File: src/rtl/pe_col_drain_pkg.sv
// Shared PE definitions: default array/format widths, PE word typedefs and
// the saturation constants used when narrowing accumulators to output words.
package pe_col_drain_pkg;

  // Default geometry and fixed-point format
  localparam int COLS_D   = 4;
  localparam int INT_BW_D = 5;
  localparam int FRA_BW_D = 10;
  localparam int MUL_BW_D = 1 + INT_BW_D + FRA_BW_D;
  localparam int ACC_BW_D = 32;
  localparam int DEPTH_D  = 4;

  // PE datapath word types at the default widths
  typedef logic signed [ACC_BW_D-1:0] pe_acc_t;
  typedef logic signed [MUL_BW_D-1:0] pe_word_t;

  // Largest accumulator value that still fits the output format
  function automatic longint acc_sat_hi(input int int_bw, input int fra_bw);
    return (64'sd1 <<< (int_bw + 2 * fra_bw)) - 64'sd1;
  endfunction

  // Smallest accumulator value that still fits the output format
  function automatic longint acc_sat_lo(input int int_bw, input int fra_bw);
    return -(64'sd1 <<< (int_bw + 2 * fra_bw));
  endfunction

  // Accumulator thresholds and clamp words for the default format
  localparam pe_acc_t  ACC_SAT_HI  = pe_acc_t'(acc_sat_hi(INT_BW_D, FRA_BW_D));
  localparam pe_acc_t  ACC_SAT_LO  = pe_acc_t'(acc_sat_lo(INT_BW_D, FRA_BW_D));
  localparam pe_word_t MUL_SAT_MAX = {1'b0, {(MUL_BW_D-1){1'b1}}};
  localparam pe_word_t MUL_SAT_MIN = {1'b1, {(MUL_BW_D-1){1'b0}}};

endpackage

File: src/rtl/pe_col_drain_acc_sat.sv
// pe_acc_sat: narrows one signed accumulator (2*FRA_BW fraction bits) to the
// output fixed-point word, clamping to the format limits and flagging a clamp.
// Purely combinational so it can sit in front of any PE-side register.
module pe_acc_sat
  import pe_col_drain_pkg::*;
#(
  parameter int                       INT_BW  = INT_BW_D,
  parameter int                       FRA_BW  = FRA_BW_D,
  parameter int                       MUL_BW  = MUL_BW_D,
  parameter int                       ACC_BW  = ACC_BW_D,
  parameter logic signed [ACC_BW-1:0] SAT_HI  = ACC_SAT_HI,
  parameter logic signed [ACC_BW-1:0] SAT_LO  = ACC_SAT_LO,
  parameter logic signed [MUL_BW-1:0] OUT_MAX = MUL_SAT_MAX,
  parameter logic signed [MUL_BW-1:0] OUT_MIN = MUL_SAT_MIN
) (
  input  logic signed [ACC_BW-1:0] acc_i,
  output logic signed [MUL_BW-1:0] word_o,
  output logic                     sat_o
);

  // Returns {saturated, word}; in-range values drop the low FRA_BW bits,
  // which truncates toward negative infinity for two's complement.
  function automatic logic [MUL_BW:0] sat_conv(input logic signed [ACC_BW-1:0] acc);
    if (acc > SAT_HI) begin
      return {1'b1, OUT_MAX};
    end
    if (acc < SAT_LO) begin
      return {1'b1, OUT_MIN};
    end
    return {1'b0, acc[INT_BW+2*FRA_BW -: MUL_BW]};
  endfunction

  // Conversion of the single accumulator input
  always_comb begin
    {sat_o, word_o} = sat_conv(acc_i);
  end

endmodule

File: src/rtl/pe_col_drain.sv
// pe_col_drain: collects the skewed per-column results leaving the bottom of
// the PE array, realigns them into one row, converts each column to the
// output word format and queues complete rows in a small FIFO.
module pe_col_drain
  import pe_col_drain_pkg::*;
#(
  parameter int COLS   = COLS_D,
  parameter int INT_BW = INT_BW_D,
  parameter int FRA_BW = FRA_BW_D,
  parameter int MUL_BW = MUL_BW_D,
  parameter int ACC_BW = ACC_BW_D,
  parameter int DEPTH  = DEPTH_D
) (
  input  logic                       clk,
  input  logic                       rst_n,
  input  logic                       clr_i,
  input  logic [COLS-1:0]            col_vld_i,
  input  logic [COLS*ACC_BW-1:0]     col_dat_i,
  output logic                       row_vld_o,
  input  logic                       row_rdy_i,
  output logic [COLS*MUL_BW-1:0]     row_dat_o,
  output logic                       row_sat_o,
  output logic                       ovf_o,
  output logic                       err_o,
  output logic [$clog2(DEPTH):0]     cnt_o
);

  localparam int AW = $clog2(DEPTH);
  localparam int CW = AW + 1;
  localparam int RW = COLS * MUL_BW;

  localparam logic signed [ACC_BW-1:0] SAT_HI  = ACC_BW'(acc_sat_hi(INT_BW, FRA_BW));
  localparam logic signed [ACC_BW-1:0] SAT_LO  = ACC_BW'(acc_sat_lo(INT_BW, FRA_BW));
  localparam logic signed [MUL_BW-1:0] OUT_MAX = {1'b0, {(MUL_BW-1){1'b1}}};
  localparam logic signed [MUL_BW-1:0] OUT_MIN = {1'b1, {(MUL_BW-1){1'b0}}};

  // Capture stage state: one captured-bit and one held word per column
  logic [COLS-1:0] cap_p0;
  logic [RW-1:0]   hold_p0;
  logic [COLS-1:0] hsat_p0;

  // Converted inputs and the row as it would be pushed this cycle
  logic [RW-1:0]   conv_word;
  logic [COLS-1:0] conv_sat;
  logic [RW-1:0]   row_word;
  logic [COLS-1:0] row_sat_vec;

  logic row_done;
  logic push;
  logic pop;
  logic full;
  logic push_ok;
  logic drop;

  // FIFO stage state: each entry is {row saturated, row words}
  logic [RW:0]     mem_p1 [DEPTH];
  logic [AW-1:0]   wr_ptr;
  logic [AW-1:0]   rd_ptr;
  logic [CW-1:0]   cnt;
  logic            ovf_q;
  logic            err_q;

  for (genvar c = 0; c < COLS; c++) begin : g_col
    logic signed [ACC_BW-1:0] acc;
    assign acc = col_dat_i[c*ACC_BW +: ACC_BW];

    pe_acc_sat #(
      .INT_BW  (INT_BW),
      .FRA_BW  (FRA_BW),
      .MUL_BW  (MUL_BW),
      .ACC_BW  (ACC_BW),
      .SAT_HI  (SAT_HI),
      .SAT_LO  (SAT_LO),
      .OUT_MAX (OUT_MAX),
      .OUT_MIN (OUT_MIN)
    ) u_sat (
      .acc_i  (acc),
      .word_o (conv_word[c*MUL_BW +: MUL_BW]),
      .sat_o  (conv_sat[c])
    );
  end

  // Row assembly: held value for captured columns, live conversion otherwise
  always_comb begin
    row_word    = '0;
    row_sat_vec = '0;
    for (int c = 0; c < COLS; c++) begin
      if (cap_p0[c]) begin
        row_word[c*MUL_BW +: MUL_BW] = hold_p0[c*MUL_BW +: MUL_BW];
        row_sat_vec[c]               = hsat_p0[c];
      end else begin
        row_word[c*MUL_BW +: MUL_BW] = conv_word[c*MUL_BW +: MUL_BW];
        row_sat_vec[c]               = conv_sat[c];
      end
    end
  end

  // Row completes once every column is either held or arriving now; clr wins.
  // A full FIFO still accepts the row if the head leaves on the same edge.
  always_comb begin
    row_done = &(cap_p0 | col_vld_i);
    full     = (cnt == CW'(DEPTH));
    push     = row_done && !clr_i;
    pop      = row_vld_o && row_rdy_i && !clr_i;
    push_ok  = push && (!full || pop);
    drop     = push && full && !pop;
  end

  // ---- capture stage (p0) ----

  // Captured-bits and the collision flag
  always_ff @(posedge clk or negedge rst_n) begin
    if (!rst_n) begin
      cap_p0 <= '0;
      err_q  <= 1'b0;
    end else if (clr_i) begin
      cap_p0 <= '0;
      err_q  <= 1'b0;
    end else if (row_done) begin
      cap_p0 <= '0;
    end else begin
      cap_p0 <= cap_p0 | col_vld_i;
      if (|(col_vld_i & cap_p0)) begin
        err_q <= 1'b1;
      end
    end
  end

  // Held words load only into empty slots, so a colliding strobe is ignored
  always_ff @(posedge clk) begin
    for (int c = 0; c < COLS; c++) begin
      if (col_vld_i[c] && !cap_p0[c]) begin
        hold_p0[c*MUL_BW +: MUL_BW] <= conv_word[c*MUL_BW +: MUL_BW];
        hsat_p0[c]                  <= conv_sat[c];
      end
    end
  end

  // ---- output FIFO stage (p1) ----

  // FIFO storage, pointers, occupancy and the sticky overflow flag
  always_ff @(posedge clk or negedge rst_n) begin
    if (!rst_n) begin
      for (int i = 0; i < DEPTH; i++) begin
        mem_p1[i] <= '0;
      end
      wr_ptr <= '0;
      rd_ptr <= '0;
      cnt    <= '0;
      ovf_q  <= 1'b0;
    end else if (clr_i) begin
      wr_ptr <= '0;
      rd_ptr <= '0;
      cnt    <= '0;
      ovf_q  <= 1'b0;
    end else begin
      if (push_ok) begin
        mem_p1[wr_ptr] <= {|row_sat_vec, row_word};
        wr_ptr         <= wr_ptr + AW'(1);
      end
      if (pop) begin
        rd_ptr <= rd_ptr + AW'(1);
      end
      case ({push_ok, pop})
        2'b10:   cnt <= cnt + CW'(1);
        2'b01:   cnt <= cnt - CW'(1);
        default: cnt <= cnt;
      endcase
      if (drop) begin
        ovf_q <= 1'b1;
      end
    end
  end

  // Head-of-FIFO outputs
  always_comb begin
    row_vld_o = (cnt != '0);
    row_dat_o = mem_p1[rd_ptr][RW-1:0];
    row_sat_o = mem_p1[rd_ptr][RW];
    cnt_o     = cnt;
    ovf_o     = ovf_q;
    err_o     = err_q;
  end

endmodule

File: config.mk
export PLATFORM = ihp-sg13g2
export DESIGN_NAME = pe_col_drain
export DESIGN_NICKNAME = d
export VERILOG_FILES = /design/src/rtl/pe_col_drain_pkg.sv /design/src/rtl/pe_col_drain_acc_sat.sv /design/src/rtl/pe_col_drain.sv
export SDC_FILE = /design/constraint.sdc
export NUM_CORES = 1
export LEC_CHECK = 0
export BUFFER_PORTS_ARGS = -buffer_cell sg13g2_buf_2
export CORE_AREA = 30 30 345 348
export DETAILED_ROUTE_END_ITERATION = 8
export DIE_AREA = 0 0 375 378
export PLACE_DENSITY_LB_ADDON = 0.15
export SYNTH_ARGS = -nofsm -noshare
export SYNTH_HDL_FRONTEND = slang
export SYNTH_SLANG_ARGS = --single-unit
File: constraint.sdc
create_clock -name clk -period 1.7 [get_ports clk]
set_clock_uncertainty 0.15 [all_clocks]
set_input_delay 0.085 -clock clk [delete_from_list [all_inputs] [get_ports clk]]
set_output_delay 0.085 -clock clk [all_outputs]
set_load 0.1 [all_outputs]
**Word-level counts from Yosys, hierarchy flattened**

Cells that the tools add are included.

- Memory bits (writable): 0
- Memory bits (read-only): 0
- Input bits: 136
- Memories kept: 0
- Register bits: 341
- Bits in latches: 0

- Shifts and indexed selects: 0
- Reduce and logical (&&, ||, !) cells: 30
- Equal/unequal tests: 4
- Multipliers: 0
- Divide/modulo/power cells: 0
- Bitwise operators: 5
- Multiplexer cells: 55
- Order comparisons: 11
- $add $sub $neg: 4

Operator list:

| kind | number |
|---|---|
| 17-bit 2-to-1 mux | 16 |
| 260-bit bitwise mux | 1 |
| 65-bit 2-to-1 mux | 3 |
| 65-bit binary-select mux with 2-bit select | 1 |
| 65-bit demux with 2-bit select | 1 |
| 32-bit by 26-bit greater-than comparator with 1-bit output, second input constant | 4 |
| 32-bit by 26-bit less-than comparator with 1-bit output, second input constant | 4 |
| 16-bit 2-to-1 mux | 4 |
| 1-bit 2-to-1 mux | 21 |
| 1-bit logical AND | 11 |
| 2-bit 2-to-1 mux | 4 |
| 4-bit 2-to-1 mux | 2 |
| 2-bit nonzero test | 4 |
| 4-bit OR reduction | 2 |
| 1-bit logical NOT | 7 |
| 3-bit greater-or-equal comparator, second input constant | 2 |
| 2-bit NOT with 3-bit output | 2 |
| 3-bit one-hot mux with 2 select lines | 1 |
| 3-bit nonzero test | 2 |
| 2-bit by 1-bit adder with 2-bit output, second input constant | 2 |
| 4-bit AND | 1 |
| 4-bit OR | 1 |
| 2-bit AND reduction | 2 |
| 4-bit AND reduction | 1 |
| other kinds (10) | 10 |

**Longest topological paths before layout**

Gate-level depths: netlist (run 1).

- Depth after elaboration: 8
- Mapped depth: 9

**Hierarchy**

Synthesis (run 1) repeated with hierarchy kept, for this count alone.

- Cell total of the unflattened synthesis: 1540
- Area, all modules: 30357.9 sq um

Modules (own cells, without submodules):

| module | cells an instance | area each (sq um) | times used |
|---|---|---|---|
| pe_col_drain | 1296 | 27987.0 | 1 |
| pe_acc_sat | 61 | 592.7 | 4 |

**Worst setup path after synthesis (run 1)**

No wires, ideal clock.

- Kind: reg2reg
- Start point: reg cnt[1], in the netlist cnt_o[1]
- End point: reg mem_p1[81] (netlist bit)
- Cell stages (with the launch flop): 7
- Slack: -48 ps
- Buffers on the path: 2
- Arrival time: 1476 ps
- Setup time: 122 ps
- Period minus slack after synthesis: 1748 ps
- Data required time: 1428 ps
- Cells stage by stage: dfrbpq_1 buf_1 nor2_1 a21o_1 nor4_2 buf_8 mux2_1

- Word-level cells in the longest chain between the ends: 6
- Elaborated cells on any way between the ends: 8
- Those cells by class: 1 x eq/ne; 7 x reduce/logical

Ends and longest elaborated chain:

| item | line | RTL |
|---|---|---|
| start, declared | pe_col_drain.sv:59 | `logic [CW-1:0] cnt;` |
| start signal, assigned | pe_col_drain.sv:165 | `2'b10: cnt <= cnt + CW'(1);` |
| start signal, assigned | pe_col_drain.sv:166 | `2'b01: cnt <= cnt - CW'(1);` |
| start signal, assigned | pe_col_drain.sv:167 | `default: cnt <= cnt;` |
| 3-bit nonzero test | pe_col_drain.sv:177 | `row_vld_o = (cnt != '0);` |
| 1-bit logical AND (2 in a row) | pe_col_drain.sv:104 | `pop = row_vld_o && row_rdy_i && !clr_i;` |
| 1-bit logical OR (*) | pe_col_drain.sv:105 | `push_ok = push && (!full \|\| pop);` |
| 1-bit logical AND (*) | pe_col_drain.sv:105 |  |
| 2-bit AND reduction (no source line) (*) | - |  |
| end signal, assigned by index | pe_col_drain.sv:158 | `mem_p1[wr_ptr] <= {\|row_sat_vec, row_word};` |
| end, declared | pe_col_drain.sv:56 | `logic [RW:0] mem_p1 [DEPTH];` |

Mark *: on every way between the ends. The rest lies on a longest branch, timed or not.
A chain may end at the register's enable or synchronous reset.

**Final worst setup path (run 1)**

- Start point: in col_vld_i[3]
- End point: reg mem_p1[45] (netlist bit)

- Word-level cells in the longest chain between the ends: 5

Ends and longest elaborated chain:

| item | line | RTL |
|---|---|---|
| start, declared | pe_col_drain.sv:17 | `input logic [COLS-1:0] col_vld_i,` |
| 4-bit OR | pe_col_drain.sv:101 | `row_done = &(cap_p0 \| col_vld_i);` |
| 4-bit AND reduction | pe_col_drain.sv:101 |  |
| 1-bit logical AND | pe_col_drain.sv:103 | `push = row_done && !clr_i;` |
| 1-bit logical AND | pe_col_drain.sv:105 |  |
| 2-bit AND reduction (no source line) | - |  |

No other way between the ends.

==> metrics, run 1 <==
final HPWL from detailed placement 50,300 um; register area share after synthesis 56.6%; antenna cells 0; final setup violating endpoints 0; commonest non-fill, non-tap cell in the layout dfrbpq_1; status finished clean; critical-path maximum fanout 8; CTS root buf buf_16; Reg2Reg Depth 8; initial antenna violation count 0; Final Wtd Congestion 0.514; crit path capture type flop; Post-DRT Antenna Nets 0; Avg WL per Cell 35.3 um; Clock Sinks 341; placed cell count 1,701; Startpoint Class input pin; area grow syn2layout 29.2%; largest net degree at the start of global routing 9; DR vias/cell 6.32; total wire length 64,600 um; GRT Util Overall 5.84%; Clock Latency Late Sink between 0.2 and 0.3 ns; switching power share of the total 24.3%; register clock-pin slew on the reported worst setup and hold paths 0.02 ns; most frequent cells in the layout 340 x dfrbpq_1, 214 x mux2_1, 178 x o21ai_1, 176 x nand2_1, 174 x buf_2; Final #Nets 1,965; share of cells above drive strength 1 about 17%; worst-case clock buffer depth 3; endpoints failing hold 0; first-pass GRT wire length 95,800 um; Hold Path Class input pin to flop; Std-Cell Rows 84; WP data required 1.70 ns; Syn Std Cell Area 29,500 um2; CTS H-tree depth 3; # IOs 207; gr ovfl total 0; Worst-Margin Slew 0.335 ns; critical path class input pin to flop; Mapped Cells between 1,000 and 1,500; number of global-route vias before repair 12,900; leading area contributor after synthesis dfrbpq_1; Peak supply drop 8.97 mV; Clk pwr share a little over a quarter; DIE AREA between 100,000 and 150,000 um2; Yosys warnings 1; DR vias 11,600; worst slack, placed -0.00635 ns; Critical Path AT 1.64 ns; DR iter-0 viols 359; CTS Buf Count 52; Leak roughly 4200 nW; PwrDens 727 nW/um2; Hold Path Cell Cnt 5; Final Total Pwr 27.8 mW; Die H 378 um; FF+latch count, synth 341; Synth cell types 32; max-fanout violation count 0; TritonCTS clock tree done; internal power 21.0 mW; Starting Density between 20% and 30%; IO Port Bufs 166; Die X 375 um; period utilization 96.4%; top-area cell type share of the netlist area 56.6%; post-layout minimum cycle time 1.64 ns; Detailed Routing Iterations Pass 1 4; Mean Syn Cell Area ~22 um2; # DRC 0; fill count between 6,000 and 7,000; fmax 0.610 GHz; max cap viols 0; slack of the critical path 0.0614 ns; Rel. slew slack between 80% and 90%; Psw 6.75 mW; Comb power frac 25.8%; core area 99,800 um2; final hold slack approximately 0.1 ns; Final Slew Violations 0; Sequential Power Share roughly 48%; Fin Setup TNS 0 ns; Tap Cells 0; non-filler instance count after layout approximately 1,800; Synth area leaders dfrbpq_1 57%, mux2_1 13%, mux4_1 8.4%
power by group through the flow:
| stage | registers, mW | logic, mW | clock network (mW) |
|---|---|---|---|
| floorplan | 13.2 | 4.04 | 0 |
| global placement | 13.3 | 7.18 | 0 |
| detailed placement | 13.3 | 7.18 | 0 |
| CTS | 13.2 | 7.32 | 7.49 |
| global route | 13.3 | 7.58 | 7.78 |
| finish | 13.2 | 7.16 | 7.39 |
what timing repair did:
| action | CTS | global route |
|---|---|---|
| setup endpoints to repair | 3 | 111 |
| gates resized for setup | 1 | 2 |
| hold buffers | 70 | 0 |
| pin swaps | 0 | 4 |
| setup buffers | 0 | 4 |
| endpoints found under the hold margin | 78 | 0 |
kinds of logic (layout without fill, tap and decap cells):
kind of cell,Yosys count,count (layout),synth area share (%)
flip-flops,341,341,56.6
AO/OA/AOI/OAI,266,266,8.34
other,1,68,0.0246
AND/OR/NAND/NOR,307,307,8.67
buffers and inverters,158,569,4.74
XOR/XNOR,3,3,0.147
multiplexers,279,279,21.5
per-layer routing:
layer	GRT usage, %	wire [um]	up-vias
Metal3	10.1	30500	72
Metal2	13.5	33400	5462
Metal5	0	5	-
Metal4	0.0945	655	4
Metal1	-	-	6047
sequential cells by signal (all words and copies together), names as in the netlist:
name     cells
err_o        1
cnt_o        3
ovf_o        1
hsat_p0      4
rd_ptr       2
cap_p0       4
mem_p1     260
wr_ptr       2
hold_p0     64
per-stage QoR:
| step | area, um2 | util [%] |
|---|---|---|
| 5_1_grt | 38200 | 38.2 |
| 3_3_place_gp | 34400 | 34.4 |
| 3_5_place_dp | 34400 | 34.4 |
| 2_1_floorplan | 30000 | - |
| 6_report | 38200 | 38.2 |
| 4_1_cts | 38100 | 38.2 |
critical path: stages:
cell and delay (ns):
dlygate4sd3_1 0.35, buf_4 0.12, nor2_1 0.07, nor4_2 0.23, nand4_1 0.19, buf_1 0.13
buf_4 0.10, buf_8 0.09, buf_1 0.14, o21ai_1 0.11
synthesized netlist by cell type, drive strengths merged:
library cell and n:
a221oi 3, and3 3, a22oi 5, or2 3
mux4 65, nor2b 8, nor2 16, or4 3
nor4 8, xnor2 1, mux2 214, inv 44
nand2b 4, nand3b 1, o21ai 178, nor3 38
a21o 7, and2 5, dfrbpq 341, and4 3
a21oi 73, nand3 31, nand4 8, tiehi 1
buf 114, xor2 2, nand2 176
area by class of cell:
| class | count | area [um2] | area share (%) |
|---|---|---|---|
| multi-input combinational | 855 | 11400 | 29.9 |
| sequential | 341 | 16700 | 43.8 |
| tie | 68 | 494 | 1.29 |
| timing repair buffer | 467 | 6680 | 17.5 |
| clock buffer | 58 | 2610 | 6.84 |
| inverter | 44 | 240 | 0.628 |
worst paths after layout:
check                                      start                endpoint  slack [ns]
max                                 col_vld_i[3]  mem_p1[45]$_DFFE_PN0P_        0.06
min                                col_dat_i[28]    hold_p0[8]$_DFFE_PP_        0.10
max reg2reg                  cap_p0[0]$_DFF_PN0_  mem_p1[45]$_DFFE_PN0P_        0.13
min reg2reg                hold_p0[51]$_DFFE_PP_   hold_p0[51]$_DFFE_PP_        0.13
max in group asynchronous                  rst_n  mem_p1[33]$_DFFE_PN0P_        0.52
min in group asynchronous                  rst_n  mem_p1[52]$_DFFE_PN0P_        0.33
No activity file was read; power rests on OpenSTA's default activity.
==> inputs of run 2 (changes only) <==
--- a/config.mk
+++ b/config.mk
@@ -6,9 +6,9 @@
 export NUM_CORES = 1
 export LEC_CHECK = 0
 export BUFFER_PORTS_ARGS = -buffer_cell sg13g2_buf_2
-export CORE_AREA = 30 30 345 348
+export CORE_AREA = 30 30 288 291
 export DETAILED_ROUTE_END_ITERATION = 8
-export DIE_AREA = 0 0 375 378
+export DIE_AREA = 0 0 318 321
 export PLACE_DENSITY_LB_ADDON = 0.15
 export SYNTH_ARGS = -nofsm -noshare
 export SYNTH_HDL_FRONTEND = slang
==> run 2 against run 1 <==
Sequential share of layout area is 0.66 points higher; cell count shrank 0.11%; non-clock buffer count fell by 2; global-route usage up 1.5 points; clock power decreased by 6.9%; combinational power shrank 4.7%; worst setup slack improved by 0.038 ns; cell area fell by 1.5%; flip-flop and latch count is the same; sequential power barely moved.
==> metrics, run 2 (synthesized netlist as in run 1, its figures left out) <==
Die X 318 um (-15%); Die H 321 um (-15%); largest net degree at the start of global routing 9 (unchanged); IO Port Bufs 166 (unchanged); # DRC 0 (unchanged); # IOs 207 (unchanged); Rel. slew slack 82.9% (-3.8 points); commonest non-fill, non-tap cell in the layout dfrbpq_1; Largest regs mem_p1: 260 flops, hold_p0: 64 flops; total wire length 58,900 um (-9.0%); Clock Sinks 341 (unchanged); Starting Density 44.6% (+15 points); DIE AREA 102,000 um2 (-28%); Worst R2R End mem_p1[221]$_DFFE_PN0P_; max cap viols 0 (unchanged); crit path launch rd_ptr[0]$_DFFE_PN0P_; max reg flops 260 (unchanged); crit path capture type primary output; first-pass GRT wire length 89,500 um (-6.5%); Critical Path AT 1.37 ns (-0.27 ns); WP data required 1.46 ns (-0.24 ns); Final #Nets 1,963 (-0.10%); initial antenna violation count 0 (unchanged); Post-DRT Antenna Nets 0 (unchanged); RSZ-0062 raised after global routing no; Final Wtd Congestion 0.533 (+3.6%); Leak 2110 nW (-49%); core area 66,300 um2 (-34%); gr ovfl total 0 (unchanged); Clock Latency Late Sink 0.32 ns (+0.04 ns); Worst setup endpoint row_dat_o[19]; CTS H-tree depth 3 (unchanged); R2R Setup Slk 0.15 ns (+0.02 ns); Final Slew Violations 0 (unchanged); Avg WL per Cell 32.1 um (-8.9%); Detailed Routing Iterations Pass 1 5 (+1); max-fanout violation count 0 (unchanged); Worst-Margin Slew 0.429 ns (+0.0942 ns); most frequent cells in the layout 338 x dfrbpq_1, 214 x mux2_1, 178 x o21ai_1, 176 x nand2_1; critical path class flop to primary output; Metal3 routed WL 26,200 um (-14%); fmax 0.625 GHz (+2.4%); Tap Cells 0 (unchanged); Metal4 wire len 342 um (-48%); fill count 3,302 (-45%); Finished Core Util 56.8% (+19 points); worst-case clock buffer depth 3 (unchanged); reg2reg start cap_p0[1]$_DFF_PN0_; Largest Register mem_p1; number of global-route vias before repair 12,500 (-2.8%); Metal2 wire length 32,300 um (-3.5%); Hold Path Class input pin to async pin; Startpoint Class flop; post-layout minimum cycle time 1.60 ns (-0.0376 ns); DR vias/cell 6.28 (-0.56%); DR iter-0 viols 445 (+24%); share of cells above drive strength 1 16.3% (-1.1 points); Peak supply drop 11.6 mV (+30%); antenna cells 0 (unchanged); GRT Util Overall 7.39% (+1.5 points); endpoints failing hold 0 (unchanged); register clock-pin slew on the reported worst setup and hold paths 0.03 ns (about the same); CTS root buf buf_8; DR vias 11,500 (-0.67%); area grow syn2layout 27.3%; final setup violating endpoints 0 (unchanged); critical-path maximum fanout 7 (-1); Std-Cell Rows 68 (-19%); Reg2Reg Depth 8 (unchanged); CTS Buf Count 52 (unchanged); status finished clean; period utilization 94.2% (-2.2 points); PwrDens 716 nW/um2 (-1.6%); Fin Setup TNS 0 ns (unchanged); final HPWL from detailed placement 45,100 um (-10%); TritonCTS clock tree done
## run 2: per-stage QoR
step                setup slack [ns]  std cells  cell area [um2]  hold slack, ns  total power [mW]
floorplan                     0.0106       1422            30000          0.0320              17.2
global placement               0.134       1695            33900           0.121              20.0
detailed placement            0.0441       1695            33900           0.125              20.1
CTS                          0.00760       1827            37600        0.000504              27.1
global route                 0.00611       1831            37600         0.00694              27.7
finish                        0.0991       1831            37600          0.0183              26.9
## run 2: power breakdown
| group | internal, mW | switching, mW |
|---|---|---|
| registers | 12.8 | 0.459 |
| clock network | 4.51 | 2.37 |
| logic | 3.08 | 3.74 |
| total | 20.3 | 6.57 |
## run 2: layout make-up
type                    instances  area (um2)  share of cell area (%)
clock buffers                  58        2410                    6.42
inverters                      44         240                   0.637
multi-input cells             855       11400                    30.4
flip-flops and latches        341       16700                    44.4
tie cells                      68         494                    1.31
repair buffers                465        6310                    16.8
## run 2: worst min-delay path by stage
stage | start | endpoint | slack (ns) | cells past startpoint
floorplan | rst_n | cap_p0[0]$_DFF_PN0_ | 0.03 | 0
global placement | mem_p1[164]$_DFFE_PN0P_ | mem_p1[164]$_DFFE_PN0P_ | 0.12 | 2
detailed placement | mem_p1[126]$_DFFE_PN0P_ | mem_p1[126]$_DFFE_PN0P_ | 0.13 | 2
CTS | rst_n | mem_p1[250]$_DFFE_PN0P_ | 0.0005 | 3
global route | rst_n | mem_p1[250]$_DFFE_PN0P_ | 0.007 | 3
finish | rst_n | mem_p1[250]$_DFFE_PN0P_ | 0.02 | 3
## run 2: layer usage
metal / up-vias / track usage [%]
Metal5: - / 0
Metal4: 2 / 0
Metal3: 86 / 12.1
Metal2: 5357 / 18.0
Metal1: 6062 / -
## run 2: worst max-delay path: stages, from the launching register on
cell and delay (ns):
dfrbpq_2 0.23, buf_4 0.17, buf_4 0.18, mux4_1 0.34, buf_16 0.13
## run 2: timing repair
| action | CTS | global route |
|---|---|---|
| hold buffers | 74 | 0 |
| setup endpoints to repair | 31 | 119 |
| gates resized for setup | 6 | 4 |
| endpoints found under the hold margin | 84 | 0 |
| pin swaps | 0 | 4 |
| setup buffers | 0 | 4 |
==> inputs of run 3 (changes only) <==
--- a/config.mk
+++ b/config.mk
@@ -6,9 +6,12 @@
 export NUM_CORES = 1
 export LEC_CHECK = 0
 export BUFFER_PORTS_ARGS = -buffer_cell sg13g2_buf_2
-export CORE_AREA = 30 30 288 291
+export CELL_PAD_IN_SITES_DETAIL_PLACEMENT = 0
+export CELL_PAD_IN_SITES_GLOBAL_PLACEMENT = 2
+export CORE_AREA = 20 20 287 290
+export CTS_CLUSTER_DIAMETER = 150
 export DETAILED_ROUTE_END_ITERATION = 8
-export DIE_AREA = 0 0 318 321
+export DIE_AREA = 0 0 307 310
 export PLACE_DENSITY_LB_ADDON = 0.15
 export SYNTH_ARGS = -nofsm -noshare
 export SYNTH_HDL_FRONTEND = slang
==> run 3 against run 2 <==
Hold slack improved by 0.032 ns; global-route usage rose by 0.35 points; die area fell by 6.8%; total power barely moved; critical endpoint is now mem_p1[137]$_DFFE_PN0P_.
==> metrics, run 3 (synthesized netlist as in run 1, its figures left out) <==
internal power 20.4 mW (+0.16%); CTS H-tree depth 3 (unchanged); Leak 2370 nW (+12%); Final #Nets 1,971 (+0.41%); number of global-route vias before repair 12,500 (+0.15%); max cap viols 0 (unchanged); largest net degree at the start of global routing 9 (unchanged); final setup violating endpoints 0 (unchanged); core area 70,500 um2 (+6.4%); # DRC 0 (unchanged); Post-DRT Antenna Nets 0 (unchanged); commonest non-fill, non-tap cell in the layout dfrbpq_1; IO Port Bufs 166 (unchanged); # IOs 207 (unchanged); Std-Cell Rows 70 (+2.9%); DR vias 11,500 (-0.22%); GRT Util Overall 7.74% (+0.35 points); Avg WL per Cell 31.1 um (-3.3%); switching power share of the total 24.3% (-0.13 points); endpoints failing hold 0 (unchanged); critical path class input pin to flop; TritonCTS clock tree done; Rel. slew slack 84.1% (+1.3 points); Clock Sinks 341 (unchanged); share of cells above drive strength 1 15.9% (-0.40 points); status finished clean; worst-case clock buffer depth 3 (unchanged); DR vias/cell 6.24 (-0.65%); fmax 0.610 GHz (-2.3%); Comb power frac 25.4% (about the same); Critical Path AT 1.68 ns (+0.31 ns); Die H 310 um (-3.4%); Largest Register mem_p1; Startpoint Class input pin; worst slack, placed 0.121 ns (+0.0765 ns); Metal4 wire len 408 um (+19%); Hold Path Class input pin to flop; Largest regs mem_p1: 260 flops, hold_p0: 64 flops; period utilization 96.4% (+2.2 points); first-pass GRT wire length 87,700 um (-2.0%); Top delay family on crit path buffers and inverters; post-layout minimum cycle time 1.64 ns (+0.0373 ns); Psw 6.53 mW (-0.52%); Metal2 wire length 31,400 um (-2.7%); max-fanout violation count 0 (unchanged); slowest stage cell, crit path dlygate4sd3_1; Critical Path Max Stage Delay 0.35 ns (about the same); RSZ-0062 raised after global routing no; DIE AREA 95,200 um2 (-6.8%); Final Slew Violations 0 (unchanged); max reg flops 260 (unchanged); total wire length 57,100 um (-2.9%); DR iter-0 viols 384 (-14%); Peak supply drop 12.4 mV (+6.3%); PwrDens 714 nW/um2 (-0.16%); Die X 307 um (-3.5%); Sequential Power Share 49.1% (about the same); Worst-Margin Slew 0.398 ns (-0.0315 ns); Tap Cells 0 (unchanged); fill count 3,714 (+12%); initial antenna violation count 0 (unchanged); slack of the critical path 0.0618 ns (-0.0373 ns); antenna cells 0 (unchanged); Clk pwr share 25.5% (about the same); final HPWL from detailed placement 43,600 um (-3.3%); Critical Path, Cell by Cell dlygate4sd3_1 > buf_2 > nor2_1 > nor4_2 > nand4_1 > buf_1 > buf_2 > buf_1 > mux2_1; Metal3 routed WL 25,300 um (-3.5%); CTS root buf buf_8; register clock-pin slew on the reported worst setup and hold paths 0.03 ns (about the same); Buf/Inv on CP 5 (+2); crit path capture type flop; area grow syn2layout 27.5%; Final Wtd Congestion 0.495 (-7.2%); most frequent cells in the layout 339 x dfrbpq_1, 214 x mux2_1, 178 x o21ai_1, 176 x nand2_1, 170 x buf_1; Starting Density 41.9% (-2.7 points); CTS Buf Count 52 (unchanged); Clock Latency Late Sink 0.32 ns (about the same); WP data required 1.74 ns (+0.28 ns); Finished Core Util 53.4% (-3.3 points); gr ovfl total 0 (unchanged); Detailed Routing Iterations Pass 1 4 (-1); critical-path maximum fanout 8 (+1)
-- run 3: power groups by stage --
stage          clock [mW]  sequential, mW  combinational (mW)
2_1_floorplan           0            13.2                4.04
3_3_place_gp            0            13.3                6.73
3_5_place_dp            0            13.3                6.76
4_1_cts              6.96            13.2                6.91
5_1_grt              7.23            13.3                7.18
6_report             6.87            13.2                6.83
-- run 3: layout make-up --
cell class	count	area, um2	area share [%]
clock buffers	58	2410	6.41
tie cells	68	494	1.31
multi-input cells	855	11400	30.3
inverters	44	240	0.636
repair buffers	473	6380	16.9
flip-flops and latches	341	16700	44.4
-- run 3: routing by layer --
metal	GRT usage (%)	vias to the layer above	part of all wire [%]
Metal1	-	6078	-
Metal2	19.0	5327	55
Metal3	12.6	77	44
Metal4	0	0	0.71
Metal5	0	-	0
-- run 3: path summary, 6_finish.rpt --
path	start	endpoint	slack (ns)	cells past startpoint
setup / recovery	col_vld_i[2]	mem_p1[137]$_DFFE_PN0P_	0.06	9
hold / removal	col_dat_i[90]	hold_p0[33]$_DFFE_PP_	0.05	5
setup reg to reg	cap_p0[2]$_DFF_PN0_	mem_p1[137]$_DFFE_PN0P_	0.11	7
hold reg to reg	hold_p0[49]$_DFFE_PP_	hold_p0[49]$_DFFE_PP_	0.13	2
max in group asynchronous	rst_n	mem_p1[141]$_DFFE_PN0P_	0.59	5
min in group asynchronous	rst_n	mem_p1[131]$_DFFE_PN0P_	0.28	3
-- run 3: worst reg2reg max path, delay by kind of cell (launching register included) --
kind          cells  stage delay (ns)
simple gates      3             0.49
buf+inv           3             0.44
flops             1             0.20
mux               1             0.18
-- run 3: metrics by stage --
stage          std cells  TNS [ns]  hold WS [ns]  instance area [um2]  power [mW]
6_report            1839         0        0.0503                37700        26.9
5_1_grt             1839         0        0.0464                37700        27.7
4_1_cts             1837  -0.00139        0.0298                37600        27.1
3_5_place_dp        1704         0         0.103                34000        20.1
3_3_place_gp        1704         0        0.0986                34000        20.0
2_1_floorplan       1422         0        0.0320                30000        17.2
-- run 3: what timing repair did --
action                     in CTS  in global routing
hold endpoints to repair       82                  0
resized for setup               5                  4
hold buffers                   75                  0
setup buffers                   0                  2
pin swaps                       0                  2
setup endpoints to repair      14                 24
